==> src/rtl/gray_ptr_rx.sv <==
`default_nettype none
// ============================================================================
//  Module   : gray_ptr_rx
//  Purpose  : Receive side of a gray-coded FIFO pointer crossing. Brings a
//             foreign-domain gray pointer into clk through a flop chain,
//             decodes it to binary, reports the per-cycle advance and
//             latches a sticky error on any multi-bit gray transition.
//  Ports    : clk       - receive-domain clock, rising edge
//             rst       - asynchronous, active-low reset
//             gray_in   - gray pointer from the foreign domain (async)
//             err_clr   - synchronous clear of seq_err (acts only in ERR)
//             bin_out   - registered binary pointer
//             bin_valid - pipeline holds post-reset data
//             step      - registered (new binary - previous bin_out) mod 2^PTR_W
//             seq_err   - sticky illegal-transition flag
//  Revision : 1.0 - initial release
// ============================================================================
module gray_ptr_rx #(
   parameter int PTR_W       = 5,
   parameter int SYNC_STAGES = 2   // legal range 2..4
) (
   input  logic             clk,
   input  logic             rst,
   input  logic [PTR_W-1:0] gray_in,
   input  logic             err_clr,
   output logic [PTR_W-1:0] bin_out,
   output logic             bin_valid,
   output logic [PTR_W-1:0] step,
   output logic             seq_err
);

   // FILL lasts SYNC_STAGES+1 edges: the counter runs 0..SYNC_STAGES.
   localparam logic [2:0] c_fill_last = 3'(SYNC_STAGES);

   typedef enum logic [1:0] {
      FILL = 2'd0,
      RUN  = 2'd1,
      ERR  = 2'd2
   } state_t;

   state_t                            r_state;
   state_t                            w_next;
   logic [2:0]                        r_fill_cnt;
   logic [SYNC_STAGES-1:0][PTR_W-1:0] r_sync;
   logic [PTR_W-1:0]                  r_gprev;
   logic [PTR_W-1:0]                  w_gs;
   logic [PTR_W-1:0]                  w_bin;
   logic [PTR_W-1:0]                  w_diff;
   logic                              w_viol;

   // Plain flop chain, nothing between stages; stage 0 samples gray_in.
   always_ff @(posedge clk or negedge rst) begin
      if (!rst) begin
         r_sync <= '0;
      end else begin
         r_sync <= {r_sync[SYNC_STAGES-2:0], gray_in};
      end
   end

   assign w_gs = r_sync[SYNC_STAGES-1];

   // Binary bit i is the XOR of all gray bits from i up to the MSB.
   always_comb begin
      w_bin = '0;
      for (int i = 0; i < PTR_W; i++) begin
         w_bin[i] = ^(w_gs >> i);
      end
   end

   // More than one bit set in the difference <=> clearing the lowest set
   // bit still leaves something.
   assign w_diff = w_gs ^ r_gprev;
   assign w_viol = (w_diff & (w_diff - 1'b1)) != '0;

   always_comb begin
      w_next = r_state;
      case (r_state)
         FILL:    if (r_fill_cnt == c_fill_last) w_next = RUN;
         RUN:     if (w_viol) w_next = ERR;
         ERR:     if (err_clr && !w_viol) w_next = RUN;   // a new violation beats the clear
         default: w_next = FILL;
      endcase
   end

   always_ff @(posedge clk or negedge rst) begin
      if (!rst) begin
         r_state    <= FILL;
         r_fill_cnt <= '0;
         r_gprev    <= '0;
         bin_out    <= '0;
         step       <= '0;
         bin_valid  <= 1'b0;
         seq_err    <= 1'b0;
      end else begin
         r_state    <= w_next;
         r_fill_cnt <= (r_state == FILL) ? 3'(r_fill_cnt + 3'd1) : 3'd0;
         r_gprev    <= w_gs;
         bin_out    <= w_bin;
         // While filling, bin_out still carries reset-era data, so no step.
         step       <= (r_state == FILL) ? '0 : (w_bin - bin_out);
         bin_valid  <= (w_next != FILL);
         seq_err    <= (w_next == ERR);
      end
   end

endmodule
`default_nettype wire

==> config.mk <==
export PLATFORM = asap7
export DESIGN_NAME = gray_ptr_rx
export DESIGN_NICKNAME = d
export VERILOG_FILES = /design/src/rtl/gray_ptr_rx.sv
export SDC_FILE = /design/constraint.sdc
export NUM_CORES = 1
export LEC_CHECK = 0
export BUFFER_PORTS_ARGS = -buffer_cell BUFx2_ASAP7_75t_R
export CAP_MARGIN = 30
export CELL_PAD_IN_SITES_DETAIL_PLACEMENT = 0
export CELL_PAD_IN_SITES_GLOBAL_PLACEMENT = 2
export CORE_MARGIN = 1
export CORE_UTILIZATION = 36
export CORNER = WC
export DETAILED_ROUTE_END_ITERATION = 12
export GPL_TIMING_DRIVEN = 0
export PLACE_DENSITY = 0.86
export SLEW_MARGIN = 20
export SYNTH_ARGS = -nofsm -noshare
export SYNTH_HDL_FRONTEND = slang
export SYNTH_SLANG_ARGS = --single-unit
==> constraint.sdc <==
# times in ps, capacitances in fF
create_clock -name clk -period 600 [get_ports clk]
set_input_delay 30 -clock clk [delete_from_list [all_inputs] [get_ports clk]]
set_output_delay 30 -clock clk [all_outputs]
set_load 2 [all_outputs]
After elaboration in Yosys (flattened, before gate mapping)

Cells that the tools add are included.

Logic and storage cells: 34
Flip-flop bits (word level): 32
Input port bits: 8

Reductions and logical operators: 10
Bitwise logic cells: 2
Equal/unequal tests: 4
Multiplexer cells: 6
Add/subtract/negate cells: 3

Operators with widths:

| cell                                              | number |
|---|---|
| XOR reduction 5 bit                               | 5 |
| two-way mux 2 bit                                 | 3 |
| one-hot mux 2 bit (3 select lines)                | 1 |
| AND 5 bit                                         | 1 |
| two-way mux 5 bit                                 | 1 |
| nonzero test 5 bit                                | 1 |
| subtractor 5 x 1 -> 5 bit (second input constant) | 1 |
| subtractor 5 bit                                  | 1 |
| bitwise XOR 5 bit                                 | 1 |
| == test 2 bit (second input constant)             | 2 |
| adder 3 x 1 -> 3 bit (second input constant)      | 1 |
| == test 3 x 2 -> 1 bit (second input constant)    | 1 |
| two-way mux 3 bit                                 | 1 |
| == test 2 x 1 -> 1 bit (second input constant)    | 1 |
| zero test 2 bit                                   | 1 |
| nonzero test 2 bit                                | 1 |
| logical AND 1 bit                                 | 1 |
| zero test 1 bit                                   | 1 |

Longest topological paths before layout

Gate-level depths: netlist (run 1).

Depth after elaboration: 9
Depth in mapped cells: 10
Depth with buffers taken out: 9

Least setup slack after synthesis (run 1)

No wires, ideal clock.

Kind: reg2reg
Start point: register r_sync, in the netlist w_gs[4]
End point: register step[4]
Path slack: 3.6 ps
Cell stages (with the launch flop): 11
Path buffers: 1
Arrival time: 562.3 ps
Path through: DFFASRHQNx1 XNOR2x1 XNOR2x2 XNOR2x1 OR2x2 BUFx6f FAx1 OA211x2 AO221x2 XNOR2x2 AND2x2

Longest elaborated chain between the ends: 3
Elaborated cells between the ends (all ways): 7

RTL lines:

| item                   | RTL line | source |
|---|---|---|
| from (decl)            | 44       | `logic [SYNC_STAGES-1:0][PTR_W-1:0] r_sync;` |
| from (signal assigned) | 56       | `r_sync <= {r_sync[SYNC_STAGES-2:0], gray_in};` |
| XOR reduction 5 bit    | 66       | `w_bin[i] = ^(w_gs >> i);` |
| net w_bin[0]           | 47       | `logic [PTR_W-1:0] w_bin;` |
| subtractor 5 bit       | 100      | `step <= (r_state == FILL) ? '0 : (w_bin - bin_out);` |
| two-way mux 5 bit      | 100      |  |
| to (signal assigned)   | 100      |  |
| to (decl)              | 28       | `output logic [PTR_W-1:0] step,` |

The timed path passes the listed nets, and every way through them passes these cells.

Worst setup path after layout (run 1)

Start point: register r_sync, in the netlist w_gs[3]
End point: register step[4]

The elaborated chain is that of the path after synthesis.

==> results.toml, run 1 <==
[status]
status = "finished clean"

[synthesis]
avgSynthCellArea_um2 = 0.174
synth_seq_cells = 30
synth_cell_types = 24
syn-cell-area_um2 = 18.6
syn_inst = 107
synth_flop_cell = "DFFASRHQNx1"
async_reset_ff_share_pct = 100
synth-seq-area-share_pct = 61.2
synth-warning-count = 1

[floorplan]
boundaryPins = 20
floorplan.initialDensity_pct = 37.1
die_h_um = 9.18
num_rows = 26
dieArea_um2 = 84.3
core_area_um2 = 50.0
die_w_um = 9.18

[finish]
fin_cells = 235
utilization_pct = 49.7
syn2layout_area_growth_pct = 34.0
fin_nets = 194
stdcell_area_um2 = 24.9
antenna_cells = 0
drive_gt1_share_pct = 41.5

[detailed_routing]
drc = 0
drt-total-wl_um = 255
drt-pass1-iter-count = 4
ant_nets = 0
wl_per_cell_um = 1.09
vias = 1072
drt_iter0_drc = 10
via_per_inst = 4.56

[power_and_ir_drop]
irDropWorstVdd_uv = 950
clkPwrFrac_pct = 18.2
p_int_w = 0.0000924
switching_share_pct = 32.5
p_sw_w = 0.0000445
leakagePower_nw = 198
power_density_nw_per_um2 = 5510
seq_power_share_pct = 43.3
comb_power_share_pct = 38.5

[global_routing]
grtUsageTotal_pct = 4.13
grt_pass1_wl_um = 440
overflow = 0
grt_max_degree = 31
grt_pass1_vias = 1061

[clock_tree]
htreeDepth = 2
cts-root-buf = "BUFx2"
cts_made_buffers = 5
clockBufferDepth = 2
cts_tree = "done"
clk_latency_ps = 71
cts.sinks = 30
clk_pin_slew_ps = 40

[setup_path]
crit_fanout = 3
crit_type = "reg -> reg"
start_kind = "flip-flop"
crit_arrival_ps = 634
cp_data_required_time_ps = 644
endpoint_kind = "flip-flop"

[timing]
worst_pin_slew_ps = 197
fin_skew_ps = 5.92
final-hold-violation-count = 0
fin_crit_sh_pct = 98.2
maxSlewViolCount = 0
fmax_mhz = 1700
relSlewSlack_pct = 38.5
period_needed_ps = 589
finalSetupViolations = 0
hold_ws_ps = 8.70

[hold_path]
hold_class = "in -> async"

[place]
dp.cells = 207
gp_congestion = 0.483
io_buffers = 19
hpwl_um = 181
post_dp_cell_area_um2 = 22.7

[run]
cap_violations = 0
[sequential cells by signal, indices dropped and copies added (netlist names)]
signal / cells
r_state: 2
step: 5
r_fill_cnt: 3
bin_valid: 1
w_gs: 5
bin_out: 5
r_sync: 5
r_gprev: 4
[power by group through the flow]
stage / combinational (W) / sequential, W / clock (W)
2_1_floorplan: 0.0000400 / 0.0000599 / 0
3_3_place_gp: 0.0000502 / 0.0000605 / 0
3_5_place_dp: 0.0000508 / 0.0000608 / 0
4_1_cts: 0.0000532 / 0.0000595 / 0.0000255
5_1_grt: 0.0000564 / 0.0000601 / 0.0000269
6_report: 0.0000528 / 0.0000594 / 0.0000249
[cells in the final DEF (no fill, tap or decap), drive strengths merged]
cell type  synthesis  routed
AND2               7       7
AND3               5       5
AND4               1       1
AO21               2       2
AO221              2       2
AOI21              1       1
BUF                2      49
DFFASRHQN         30      30
FA                 2       2
INV               26      26
NAND2              3       3
NOR2               2       2
OA21               2       2
OA211              1       1
OA22               1       1
OAI21              1       1
OR2                3       3
OR3                1       1
TIEHI              1      30
XNOR2             11      11
XOR2               3       3
[stage by stage]
stage	setup WS, ps	setup TNS [ps]	total power [W]
after floorplan	3.61	0	0.0000999
after global placement	-24.7	-48.8	0.000111
after detailed placement	-37.6	-74.7	0.000112
after CTS	4.93	0	0.000138
after global routing	-1.12	-1.12	0.000143
final	10.6	0	0.000137
[final timing paths]
check	startpoint	to	slack, ps	cells after the start
setup / recovery	w_gs[3]	step[4]	11	9
min in group clk	gray_in[4]	r_sync[4]	32	4
hold / removal	rst	step[1]	9	2
hold reg to reg	r_sync[3]	w_gs[3]	61	1
max in group asynchronous	rst	r_gprev[3]	540	2
setup reg to reg	w_gs[3]	step[4]	11	9
[cell type report]
cell class                      instances  area (µm²)
Fill cell                             269        25.2
Sequential cell                        30        11.4
Multi-Input combinational cell         48        5.80
Timing Repair Buffer                   42        3.13
Tap cell                               52        1.52
Tie cell                               30        1.31
Inverter                               26        1.14
Clock buffer                            6       0.539
Buffer                                  1      0.0729
[Yosys cell counts, drive strengths merged (2+ instances only)]
library cell	count	area, µm²
NAND2	3	0.262
AND2	7	0.612
DFFASRHQN	30	11.4
XNOR2	11	1.79
AO221	2	0.306
OA21	2	0.204
AO21	2	0.175
BUF	2	0.219
INV	26	1.14
FA	2	0.408
OR2	3	0.262
XOR2	3	0.481
NOR2	2	0.175
AND3	5	0.437
[timing repair]
item,CTS,global route
pin swaps,7,5
resized for setup,0,3
setup buffers,5,2
hold endpoints to repair,35,5
cloned,0,0
setup endpoints to repair,2,2
hold buffers,11,5
[routing by layer]
| layer | up-vias | wire (µm) | GRT usage [%] |
|---|---|---|---|
| M7 | - | 0 | 0 |
| M6 | 0 | 0 | 0 |
| M5 | 0 | 10 | 1.90 |
| M4 | 11 | 15 | 2.44 |
| M3 | 41 | 139 | 8.57 |
| M2 | 589 | 90 | 7.28 |
| M1 | 431 | - | - |
[critical path: stages, from the launching register on]
cell         delay, ps
DFFASRHQNx1        102
XNOR2x1             44
XNOR2x2             68
BUFx6f              31
XNOR2x2             49
FAx1                56
OA211x2             84
AO221x2             56
XNOR2x2             44
AND2x2              27
[cell families after synthesis]
group / Yosys count / share of synthesized area, %
buffers and inverters: 28 / 7.30
adder cells (fa/ha/maj): 2 / 2.20
AO/OA/AOI/OAI: 10 / 6.36
XOR/XNOR: 14 / 12.2
AND/OR/NAND/NOR: 22 / 10.4
other: 1 / 0.235
flip-flops: 30 / 61.2
No activity file was read; power rests on OpenSTA's default activity.
==> run 2: changes to the inputs <==
--- a/config.mk
+++ b/config.mk
@@ -17,2 +17,3 @@
 export PLACE_DENSITY = 0.86
+export RECOVER_POWER = 100
 export SLEW_MARGIN = 20
==> constraint.sdc (replaced) <==
# times in ps, capacitances in fF
create_clock -name clk -period 600 [get_ports clk]
set_input_delay 120 -clock clk [delete_from_list [all_inputs] [get_ports clk]]
set_output_delay 120 -clock clk [all_outputs]
set_load 2 [all_outputs]
==> run 2 against run 1 <==
Effect of this change: clock skew is 0.32 ps lower; register-to-register slack better by 6 ps; non-clock buffer count is 16 lower; clock-buffer cell count stayed put; wire length is 5.9% lower; global-route usage hardly changed.
==> results.toml, run 2 (synthesis gave the netlist of run 1 again) <==
[setup_path]
rr_worst_depth = 9
r2r_end = "step[4]"
crit_type = "reg -> reg"
start_kind = "flip-flop"
r2r-start = "w_gs[3]"
rrSetupSlack_ps = 16
crit_fanout = 3
crit_arrival_ps = 627
cp_data_required_time_ps = 643
endpoint_kind = "flip-flop"

[timing]
finalSetupViolations = 0
hold_ws_ps = 44.1
relSlewSlack_pct = 39.7
fin_skew_ps = 5.60
period_needed_ps = 584
final-hold-violation-count = 0
fmax_mhz = 1710
fin_crit_sh_pct = 97.3
worst_pin_slew_ps = 193
worst_slack_ps = 16.2
maxSlewViolCount = 0

[clock_tree]
clk_latency_ps = 71
htreeDepth = 2
cts-root-buf = "BUFx2"
cts.sinks = 30
cts_tree = "done"
cts_made_buffers = 5
cts-hold-fix-buffers = 0
clockBufferDepth = 2
clk_pin_slew_ps = 38

[place]
gp_congestion = 0.483
dp_slack_ps = -37.6
io_buffers = 19
dp.cells = 207
hpwl_um = 181

[detailed_routing]
drc = 0
vias = 998
ant_nets = 0
drt-total-wl_um = 240
via_per_inst = 4.56
drt-pass1-iter-count = 2
drt_iter0_drc = 9
wl_per_cell_um = 1.10

[global_routing]
grt_max_degree = 31
grt_pass1_vias = 1047
overflow = 0
grtUsageTotal_pct = 4.10
grt_pass1_wl_um = 437

[finish]
antenna_cells = 0
fin_nets = 178
fin_cells = 219
utilization_pct = 47.4
layout_common_cells = "BUFx2, DFFASRHQNx1, TIEHIx1, INVx1, XNOR2x2"
syn2layout_area_growth_pct = 27.7
fillCellCount = 274
layout.cells.most_common = "BUFx2"
drive_gt1_share_pct = 35.9

[floorplan]
boundaryPins = 20
die_h_um = 9.18
dieArea_um2 = 84.3
die_w_um = 9.18
core_area_um2 = 50.0
num_rows = 26
floorplan.initialDensity_pct = 37.1

[hold_path]
holdPathStages = 1
worstHoldStart = "gray_in[4]"
hold_class = "in -> reg"
min_to = "r_sync[4]"

[power_and_ir_drop]
leakagePower_nw = 183
finalPower_w = 0.000135
irDropWorstVdd_uv = 933
power_density_nw_per_um2 = 5710

[run]
cap_violations = 0

[status]
status = "finished clean"
==> run 2: worst max-delay path, cell delays in order, from the launching register on <==
cell and delay [ps]:
DFFASRHQNx1 101, XNOR2x1 45, XNOR2x2 68, BUFx6f 31
XNOR2x2 49, FAx1 53, OA211x2 81, AO221x2 56
XNOR2x2 44, AND2x2 27
==> run 2: timing repair <==
item                                    4_1_cts  5_1_grt
setup buffers                                 5        2
endpoints found under the setup margin        2        2
resized for setup                             0        3
hold endpoints to repair                      0        0
pin swaps                                     7        5
==> run 2: power by group <==
| group | switching [W] | internal, W | leakage [nW] |
|---|---|---|---|
| clock network | 0.0000136 | 0.0000110 | 8.02 |
| logic | 0.0000232 | 0.0000279 | 104 |
| registers | 0.00000696 | 0.0000524 | 71.4 |
| total | 0.0000439 | 0.0000914 | 183 |
==> run 2: final cells by class <==
type	count	area [µm²]	area share [%]
flip-flops and latches	30	11.4	47.9
repair buffers	26	1.97	8.30
plain buffers	1	0.0729	0.307
clock buffers	6	0.539	2.27
well taps	52	1.52	6.39
multi-input cells	48	5.80	24.5
inverters	26	1.14	4.79
tie cells	30	1.31	5.53
==> run 2: worst max path at each step <==
| stage | start | end | slack, ps |
|---|---|---|---|
| 2_1_floorplan | w_gs[4] | step[4] | 4 |
| 3_3_place_gp | w_gs[4] | step[4] | -25 |
| 3_5_place_dp | w_gs[4] | step[4] | -38 |
| 4_1_cts | w_gs[4] | step[4] | 5 |
| 5_1_grt | w_gs[3] | step[4] | -0.9 |
| 6_report | w_gs[3] | step[4] | 16 |
==> run 2: routing by layer <==
| metal | wire (µm) | global-route usage (%) |
|---|---|---|
| M2 | 87 | 7.28 |
| M4 | 17 | 2.44 |
| M7 | 0 | 0 |
| M3 | 125 | 8.43 |
| M5 | 10 | 1.90 |
| M6 | 0 | 0 |
==> run 2: metrics by stage <==
step	instance area [µm²]	TNS [ps]
floorplan	19.8	0
global placement	22.7	-48.8
detailed placement	22.7	-74.7
CTS	23.6	0
global route	23.7	-0.867
finish	23.7	0
